$ cat src/rtl/divider_if.sv
// Handshake and operand/result bundle between the EX stage and the iterative divider.
interface divider_if #(
   parameter int unsigned XLEN = 64
);
   logic            start_i;
   logic [1:0]      op_i;
   logic            word_i;
   logic [XLEN-1:0] dividend_i;
   logic [XLEN-1:0] divisor_i;
   logic            flush_i;
   logic            busy_o;
   logic            done_o;
   logic [XLEN-1:0] result_o;

   modport slave (
      input  start_i, op_i, word_i, dividend_i, divisor_i, flush_i,
      output busy_o, done_o, result_o
   );

   modport master (
      output start_i, op_i, word_i, dividend_i, divisor_i, flush_i,
      input  busy_o, done_o, result_o
   );
endinterface

$ cat src/rtl/divider.sv
// Iterative restoring divider for RV64M DIV/DIVU/REM/REMU and their W variants.
// One quotient bit per cycle; divide-by-zero and signed overflow resolve in one cycle.
module divider #(
   parameter int unsigned XLEN = 64
) (
   input  logic     clk,
   input  logic     rst_n,
   divider_if.slave bus
);
   localparam int unsigned WLEN  = 32;
   localparam int unsigned CNT_W = 6;

   typedef enum logic [1:0] {IDLE, CALC, DONE} state_e;

   state_e          state_q, state_d;
   logic [CNT_W-1:0] cnt_q, cnt_d;
   logic [XLEN-1:0] quo_q, quo_d, rem_q, rem_d, dsr_q, dsr_d, result_q, result_d;
   logic [1:0]      op_q, op_d;
   logic            word_q, word_d, qneg_q, qneg_d, rneg_q, rneg_d, done_q, done_d;

   // Operand extension, magnitudes and special-case detection at issue time
   logic            is_signed, a_neg, b_neg, div_zero, ovf;
   logic [XLEN-1:0] a_ext, b_ext, a_mag, b_mag, min_neg, dvd_op, spec_res;

   always_comb begin
      is_signed = ~bus.op_i[0];
      if (bus.word_i) begin
         a_ext   = {{(XLEN-WLEN){bus.dividend_i[WLEN-1] & is_signed}}, bus.dividend_i[WLEN-1:0]};
         b_ext   = {{(XLEN-WLEN){bus.divisor_i[WLEN-1] & is_signed}}, bus.divisor_i[WLEN-1:0]};
         min_neg = {{(XLEN-WLEN){1'b1}}, 1'b1, {(WLEN-1){1'b0}}};
         dvd_op  = {{(XLEN-WLEN){bus.dividend_i[WLEN-1]}}, bus.dividend_i[WLEN-1:0]};
      end else begin
         a_ext   = bus.dividend_i;
         b_ext   = bus.divisor_i;
         min_neg = {1'b1, {(XLEN-1){1'b0}}};
         dvd_op  = bus.dividend_i;
      end
      a_neg    = is_signed & a_ext[XLEN-1];
      b_neg    = is_signed & b_ext[XLEN-1];
      a_mag    = a_neg ? -a_ext : a_ext;
      b_mag    = b_neg ? -b_ext : b_ext;
      div_zero = (b_ext == '0);
      ovf      = is_signed && (a_ext == min_neg) && (b_ext == '1);
      if (div_zero) spec_res = bus.op_i[1] ? dvd_op : '1;
      else          spec_res = bus.op_i[1] ? '0 : dvd_op;
   end

   // One restoring shift-subtract step and final sign/width fix-up
   logic [XLEN:0]   rem_sh;
   logic            ge;
   logic [XLEN-1:0] rem_nx, quo_nx, q_fin, r_fin, val_fin, res_fin;
   logic [CNT_W-1:0] last_cnt;

   always_comb begin
      rem_sh   = {rem_q, quo_q[XLEN-1]};
      ge       = (rem_sh >= {1'b0, dsr_q});
      rem_nx   = ge ? XLEN'(rem_sh - {1'b0, dsr_q}) : rem_sh[XLEN-1:0];
      quo_nx   = {quo_q[XLEN-2:0], ge};
      q_fin    = qneg_q ? -quo_nx : quo_nx;
      r_fin    = rneg_q ? -rem_nx : rem_nx;
      val_fin  = op_q[1] ? r_fin : q_fin;
      res_fin  = word_q ? {{(XLEN-WLEN){val_fin[WLEN-1]}}, val_fin[WLEN-1:0]} : val_fin;
      last_cnt = word_q ? CNT_W'(WLEN-1) : CNT_W'(XLEN-1);
   end

   // Next-state and datapath register updates
   always_comb begin
      state_d  = state_q;
      cnt_d    = cnt_q;
      quo_d    = quo_q;
      rem_d    = rem_q;
      dsr_d    = dsr_q;
      result_d = result_q;
      op_d     = op_q;
      word_d   = word_q;
      qneg_d   = qneg_q;
      rneg_d   = rneg_q;
      done_d   = 1'b0;
      unique case (state_q)
         IDLE: begin
            if (bus.start_i && !bus.flush_i) begin
               if (div_zero || ovf) begin
                  result_d = spec_res;
                  done_d   = 1'b1;
                  state_d  = DONE;
               end else begin
                  quo_d   = bus.word_i ? XLEN'({a_mag[WLEN-1:0], {WLEN{1'b0}}}) : a_mag;
                  rem_d   = '0;
                  dsr_d   = b_mag;
                  op_d    = bus.op_i;
                  word_d  = bus.word_i;
                  qneg_d  = a_neg ^ b_neg;
                  rneg_d  = a_neg;
                  cnt_d   = '0;
                  state_d = CALC;
               end
            end
         end
         CALC: begin
            quo_d = quo_nx;
            rem_d = rem_nx;
            cnt_d = cnt_q + CNT_W'(1);
            if (cnt_q == last_cnt) begin
               result_d = res_fin;
               done_d   = 1'b1;
               state_d  = DONE;
            end
         end
         DONE:    state_d = IDLE;
         default: state_d = IDLE;
      endcase
      if (bus.flush_i) begin
         state_d = IDLE;
         done_d  = 1'b0;
      end
   end

   always_ff @(posedge clk or negedge rst_n) begin
      if (!rst_n) begin
         state_q  <= IDLE;
         cnt_q    <= '0;
         quo_q    <= '0;
         rem_q    <= '0;
         dsr_q    <= '0;
         result_q <= '0;
         op_q     <= '0;
         word_q   <= 1'b0;
         qneg_q   <= 1'b0;
         rneg_q   <= 1'b0;
         done_q   <= 1'b0;
      end else begin
         state_q  <= state_d;
         cnt_q    <= cnt_d;
         quo_q    <= quo_d;
         rem_q    <= rem_d;
         dsr_q    <= dsr_d;
         result_q <= result_d;
         op_q     <= op_d;
         word_q   <= word_d;
         qneg_q   <= qneg_d;
         rneg_q   <= rneg_d;
         done_q   <= done_d;
      end
   end

   // busy_o is a same-cycle stall request, so it is deliberately combinational
   assign bus.busy_o   = ((state_q == IDLE) && bus.start_i && !bus.flush_i) || (state_q == CALC);
   assign bus.done_o   = done_q;
   assign bus.result_o = result_q;
endmodule

$ cat src/flat_wrapper.sv
// flat-port wrapper written by rule: the top's interface ports become plain ports
module divider_flat 
#(
   parameter int unsigned XLEN = 64
)
  (clk, rst_n, bus_start_i, bus_op_i, bus_word_i, bus_dividend_i, bus_divisor_i, bus_flush_i, bus_busy_o, bus_done_o, bus_result_o);
  divider_if #(.XLEN(XLEN)) bus_i ();
  input  logic clk;
  input  logic rst_n;
  input wire logic [$bits(bus_i.start_i)-1:0] bus_start_i;
  input wire logic [$bits(bus_i.op_i)-1:0] bus_op_i;
  input wire logic [$bits(bus_i.word_i)-1:0] bus_word_i;
  input wire logic [$bits(bus_i.dividend_i)-1:0] bus_dividend_i;
  input wire logic [$bits(bus_i.divisor_i)-1:0] bus_divisor_i;
  input wire logic [$bits(bus_i.flush_i)-1:0] bus_flush_i;
  output wire logic [$bits(bus_i.busy_o)-1:0] bus_busy_o;
  output wire logic [$bits(bus_i.done_o)-1:0] bus_done_o;
  output wire logic [$bits(bus_i.result_o)-1:0] bus_result_o;
  assign bus_i.start_i = bus_start_i;
  assign bus_i.op_i = bus_op_i;
  assign bus_i.word_i = bus_word_i;
  assign bus_i.dividend_i = bus_dividend_i;
  assign bus_i.divisor_i = bus_divisor_i;
  assign bus_i.flush_i = bus_flush_i;
  assign bus_busy_o = bus_i.busy_o;
  assign bus_done_o = bus_i.done_o;
  assign bus_result_o = bus_i.result_o;
  divider #(.XLEN(XLEN)) u_core (.clk(clk), .rst_n(rst_n), .bus(bus_i));
endmodule
$ cat config.mk
export PLATFORM = asap7
export DESIGN_NAME = divider_flat
export DESIGN_NICKNAME = d
export VERILOG_FILES = /design/src/rtl/divider_if.sv /design/src/rtl/divider.sv /design/src/flat_wrapper.sv
export SDC_FILE = /design/constraint.sdc
export NUM_CORES = 1
export LEC_CHECK = 0
export BUFFER_PORTS_ARGS = -buffer_cell BUFx2_ASAP7_75t_R
export CAP_MARGIN = 10
export CORE_MARGIN = 3
export CORE_UTILIZATION = 59
export CORNER = BC
export CTS_CLUSTER_SIZE = 24
export DETAILED_ROUTE_END_ITERATION = 8
export PLACE_DENSITY = 0.9
export SYNTH_ARGS = -nofsm -noshare
export SYNTH_HDL_FRONTEND = slang
export SYNTH_SLANG_ARGS = --single-unit
$ cat constraint.sdc
# times in ps, capacitances in fF
create_clock -name clk -period 1740 [get_ports clk]
set_clock_uncertainty 5 [all_clocks]
set_input_delay 348 -clock clk [delete_from_list [all_inputs] [get_ports clk]]
set_output_delay 348 -clock clk [all_outputs]
set_load 5 [all_outputs]
==> results of run 1 <==
==> sequential cells by signal, indices dropped and copies added, names as in the netlist, 2 cells and up <==
signal and cells:
u_core.rem_q 64, u_core.cnt_q 6, u_core.state_q 2, u_core.dsr_q 64, u_core.quo_q 64, u_core.bus.result_o 64
==> routing by layer <==
metal	share of wire (%)	routed length (µm)	track usage, %	vias up
M5	3.5	447	2.68	16
M6	0.12	16	0	0
M4	24	3050	7.74	363
M2	28	3590	30.3	19587
M1	-	-	-	12637
M7	0	0	0	-
M3	45	5730	25.4	4276
==> logic make-up after synthesis <==
logic type | Yosys count | synth area share [%]
AND/OR/NAND/NOR | 1059 | 22.9
AO/OA/AOI/OAI | 1247 | 32.5
XOR/XNOR | 364 | 13.7
flip-flops | 269 | 23.9
other | 1 | 0.0102
buffers and inverters | 464 | 6.42
adder cells (fa/ha/maj) | 21 | 0.663
==> worst max-delay path, delay by kind of cell <==
kind	cells	cell delay, ps
AOI/OAI and AO/OA	3	82
buffers and inverters	2	62
and+or+nand+nor	12	444
==> cells in the mapped netlist, types with 12 or more instances <==
library cell | n | share of area, %
DFFASRHQNx1 | 269 | 24
MAJx2 | 20 | 0.61
OAI21x1 | 81 | 2.2
NAND2x1 | 199 | 4.1
OR2x2 | 74 | 1.5
AOI21x1 | 79 | 2.2
OA211x2 | 124 | 3.4
INVx1 | 231 | 2.4
AND2x2 | 234 | 4.8
NOR2x1 | 53 | 1.1
AO32x1 | 41 | 1.1
AO221x1 | 49 | 1.7
OA21x2 | 269 | 6.4
AND4x1 | 95 | 2.3
OR4x1 | 38 | 0.91
BUFx2 | 213 | 3.6
AO22x1 | 36 | 1.1
OR3x1 | 122 | 2.5
AO21x1 | 423 | 8.7
AND5x1 | 43 | 1.2
AND3x1 | 169 | 3.5
AOI22x1 | 12 | 0.41
OAI22x1 | 69 | 2.4
XNOR2x2 | 260 | 9.8
XOR2x2 | 104 | 3.9
OA222x2 | 18 | 0.74
BUFx3 | 19 | 0.39
==> metrics by stage <==
stage / std cells / hold slack (ps) / cell area [µm²] / utilization [%]
after floorplan: 3693 / 32.3 / 439 / -
after global placement: 3927 / 34.9 / 445 / 62.7
after detailed placement: 3927 / 35.3 / 445 / 62.7
after CTS: 3956 / 35.5 / 452 / 63.7
after global routing: 3957 / 35.9 / 452 / 63.7
final: 3957 / 35.9 / 452 / 63.7
==> area by class of cell <==
| type | count | area, µm² | share of cell area (%) |
|---|---|---|---|
| Tie cell | 269 | 11.8 | 2.60 |
| Inverter | 231 | 10.1 | 2.24 |
| Clock buffer | 25 | 6.43 | 1.42 |
| Sequential cell | 269 | 102 | 22.5 |
| Tap cell | 246 | 7.17 | 1.59 |
| Clock inverter | 4 | 0.365 | 0.0806 |
| Multi-Input combinational cell | 2691 | 298 | 65.8 |
| Timing Repair Buffer | 222 | 17.0 | 3.76 |
==> worst max path at each step <==
| stage | end | cells after the start | startpoint |
|---|---|---|---|
| 3_3_place_gp | u_core.quo_q[0] | 17 | bus_divisor_i[0] |
| 6_report | u_core.dsr_q[17] | 17 | bus_divisor_i[0] |
| 2_1_floorplan | u_core.bus.result_o[61] | 20 | bus_divisor_i[3] |
| 3_5_place_dp | u_core.quo_q[0] | 17 | bus_divisor_i[0] |
| 4_1_cts | u_core.quo_q[0] | 17 | bus_divisor_i[0] |
| 5_1_grt | u_core.quo_q[0] | 17 | bus_divisor_i[0] |
==> power by group through the flow <==
stage	clock (µW)	sequential (µW)	combinational [µW]
2_1_floorplan	0	416	1430
3_3_place_gp	0	466	1580
3_5_place_dp	0	468	1600
4_1_cts	192	463	1600
5_1_grt	198	471	1670
6_report	194	467	1630
==> impl_metrics.ini, run 1 <==
[status]
status = finished with violations
violations = slew limit

[power_and_ir_drop]
switching_share_pct = 45.5
irDropWorstVdd_uv = 3230
fin_total_pwr_uw = 2290
p_sw_uw = 1040
leakage_uw = 0.275
p_comb_share_pct = 71.2
pwr-share-clk_pct = 8.4
p_seq_share_pct = 20.4
internal-power_uw = 1250
power_per_cell_area_nw_per_um2 = 5070

[finish]
layout_common_cells = AO21x1 (423), OA21x2 (269), DFFASRHQNx1 (269), TIEHIx1 (269), XNOR2x2 (260)
diodes = 0
drive_above_1_share_pct = 37.6
area_delta_synth_final_pct = 5.98
layout_commonest_cell = AO21x1
nets = 3837
fill_cells = 3663

[die]
ios = 201
die_height_um = 32.9
rows = 98
dieArea_um2 = 1080
coreArea_um2 = 710
die_w_um = 32.9
initial_utilization_pct = 60.1

[global_routing]
grt_max_degree = 124
track_usage_pct = 13.5
grt.overflow.total = 0
grt_pass1_wl_mm = 18.6
grt_pass1_vias = 30752

[yosys]
syn_inst = 3425
ys_types = 42
ys.warnings.count = 1
synth_async_sr_flop_share_pct = 100
ys_seq_elements = 269
synthFlopType = DFFASRHQNx1
synthesis.area_um2 = 427
avgSynthCellArea_um2 = 0.125
synth_seq_area_share_pct = 23.9

[min_path]
whs_endpoint = u_core.bus.result_o[28]
min_from = u_core.bus.result_o[28]
holdPathStages = 1
min_path_type = flop to flop

[clock_network]
tritoncts = done
clk_pin_slew_ps = 14
cts_resized = 0
insertion_delay_ps = 70
cts_sinks = 269
cts-root-buf = BUFx8
cts_buffers = 17
cts_hold_buf = 0
cts_buffer_depth = 3
cts_setup_buffers = 0
htree_levels = 1

[setup_path]
required_ps = 1785
start_kind = primary input
worstSetupPathType = primary input to flop
path_cells = BUFx2, OR5x1, OR4x1, OR4x1, OR4x1, OR4x1, OR3x1, OR4x1, OR3x1, OR4x1, OR4x1, OR3x1, OAI21x1, AOI21x1, NAND2x2, BUFx3, OA21x2
r2r-end = u_core.bus.result_o[43]
crit_fanout = 66
r2r_slack_ps = 1022
cpMaxStageDelayCell = OR5x1
cp_slowest_stage_delay_ps = 47
rr_startpoint = u_core.rem_q[28]
endpoint_kind = flop
crit_top_cell = OR4x1
critPathArrivalTime_ps = 1038
rr_worst_depth = 18

[place]
io_buffer_count = 200
dp_slack_ps = 723
gp_congestion = 0.673
dp_hpwl_mm = 9.94

[sta]
fin_crit_sh_pct = 57.1
slew_violations = 61
worst_slack_ps = 747
setup-violations-final = 0
maxSlewHeadroom_pct = -24.2
period_minus_slack_ps = 993
worst_pin_slew_ps = 397
finalHoldViolations = 0
grt_setup_unrepaired = no
setup_tns_ps = 0
fmax_ghz = 1.01

[route]
wl_mm = 12.8
vias_per_cell = 9.32
drc = 0
dr.pass1.iters = 4
avgRoutedWirePerCell_um = 3.24
vias = 36879
ant_nets = 0
drtIter0Drc = 1228

[flow_run]
drv_cap = 0
Note: power is estimated with default switching activity, not from simulation.
==> inputs of run 2 (changes only) <==
==> constraint.sdc (replaced) <==
# times in ps, capacitances in fF
create_clock -name clk -period 922 [get_ports clk]
set_clock_uncertainty 5 [all_clocks]
set_input_delay 184.4 -clock clk [delete_from_list [all_inputs] [get_ports clk]]
set_output_delay 184.4 -clock clk [all_outputs]
set_load 5 [all_outputs]
==> impl_metrics.ini, run 2 (synthesis results as in run 1) <==
[status]
status = finished clean

[power_and_ir_drop]
power_per_cell_area_nw_per_um2 = 9570
leakage_uw = 0.276
irDropWorstVdd_uv = 5110
fin_total_pwr_uw = 4330

[sta]
worst_pin_slew_ps = 299
finalHoldViolations = 0
period_minus_slack_ps = 815
setup-violations-final = 0
fmax_ghz = 1.23
fin_crit_sh_pct = 88.4
setup_tns_ps = 0
grt_setup_unrepaired = no
slew_violations = 0
maxSlewHeadroom_pct = 6.55
whs_ps = 35.6

[die]
initial_utilization_pct = 60.1
rows = 98
coreArea_um2 = 710
die_w_um = 32.9
die_height_um = 32.9
ios = 201
dieArea_um2 = 1080

[setup_path]
start_kind = primary input
crit_fanout = 91
required_ps = 968
worstSetupPathType = primary input to flop
critPathArrivalTime_ps = 861
endpoint_kind = flop

[place]
gp_congestion = 0.669
dp_hpwl_mm = 10.1
io_buffer_count = 200
placed_area_um2 = 446

[route]
vias_per_cell = 9.35
vias = 37047
ant_nets = 0
drc = 0
drtIter0Drc = 1298
dr.pass1.iters = 6
avgRoutedWirePerCell_um = 3.27
wl_mm = 13.0

[clock_network]
cts_buffer_depth = 3
cts_resized = 0
tritoncts = done
htree_levels = 1
cts_setup_buffers = 0
insertion_delay_ps = 70
clk_pin_slew_ps = 13
cts_sinks = 269
cts_buffers = 17
cts_hold_buf = 0
cts-root-buf = BUFx8

[finish]
final_area_um2 = 453
layout_commonest_cell = AO21x1
drive_above_1_share_pct = 37.7
multi_input_area_um2 = 298
seq_area_um2 = 102
nets = 3843
fill_cells = 3601
diodes = 0
area_delta_synth_final_pct = 6.14
layout_common_cells = AO21x1 (423), OA21x2 (269), DFFASRHQNx1 (269), TIEHIx1 (269), XNOR2x2 (260)

[flow_run]
drv_cap = 0

[min_path]
min_path_type = flop to flop

[global_routing]
track_usage_pct = 13.6
grt_pass1_wl_mm = 18.6
grt_max_degree = 97
grt_pass1_vias = 30412
grt.overflow.total = 0
==> run 2: cell count changes in the layout (fill, tap and decap cells not counted) <==
cell          change
INVx3             +2
BUFx16f           -1
CKINVDCx6p67      +1
BUFx3             +4
BUFx12            +1
INVx4             -2
BUFx8             -2
BUFx6f            +3
==> run 2: final timing paths <==
check / depth (start not counted) / slack, ps / endpoint / startpoint
min in group asynchronous: 1 / 122 / u_core.dsr_q[8] / rst_n
worst min-delay path: 1 / 36 / u_core.bus.result_o[29] / u_core.bus.result_o[29]
max in group asynchronous: 2 / 616 / u_core.bus.result_o[48] / rst_n
worst max register to register: 17 / 186 / u_core.bus.result_o[38] / u_core.rem_q[28]
worst min register to register: 1 / 36 / u_core.bus.result_o[29] / u_core.bus.result_o[29]
worst max-delay path: 17 / 107 / u_core.quo_q[2] / bus_divisor_i[0]
==> run 2: metrics by stage <==
stage          std cells  util [%]  setup slack (ps)
6_report            3963      63.8               107
5_1_grt             3963      63.8               117
4_1_cts             3963      63.8               165
3_5_place_dp        3934      62.8              99.5
3_3_place_gp        3934      62.8               106
2_1_floorplan       3693         -               222
==> run 2: final cells by class <==
cell class | count | area share, %
Clock inverter | 5 | 0.151
Sequential cell | 269 | 22.5
Tap cell | 246 | 1.58
Multi-Input combinational cell | 2691 | 65.7
Timing Repair Buffer | 228 | 3.86
Tie cell | 269 | 2.60
Clock buffer | 24 | 1.39
Inverter | 231 | 2.24
==> run 2: routing by layer <==
layer | vias up | part of all wire (%) | wire (µm) | GRT usage, %
M6 | 0 | 0.18 | 23 | 0
M4 | 366 | 23 | 3010 | 7.26
M7 | - | 0 | 0 | 0
M3 | 4367 | 45 | 5900 | 26.0
M5 | 24 | 3.1 | 397 | 2.42
M2 | 19641 | 28 | 3640 | 30.8
M1 | 12649 | - | - | -
==> run 2: where the power goes <==
part	internal, µW	switching, µW	total, µW
registers	632	260	892
logic	1530	1550	3070
clock network	195	173	368
==> run 2: critical path: stages <==
cell and delay [ps]:
BUFx2 17, OR5x1 45, OR4x1 38, OR4x1 37, OR4x1 38, OR4x1 35, OR3x1 36, OR4x1 37
OR3x1 34, OR4x1 36, OR4x1 31, OR3x1 42, OAI21x1 22, AOI21x1 25, BUFx6f 34, OA222x2 67
INVx1 7
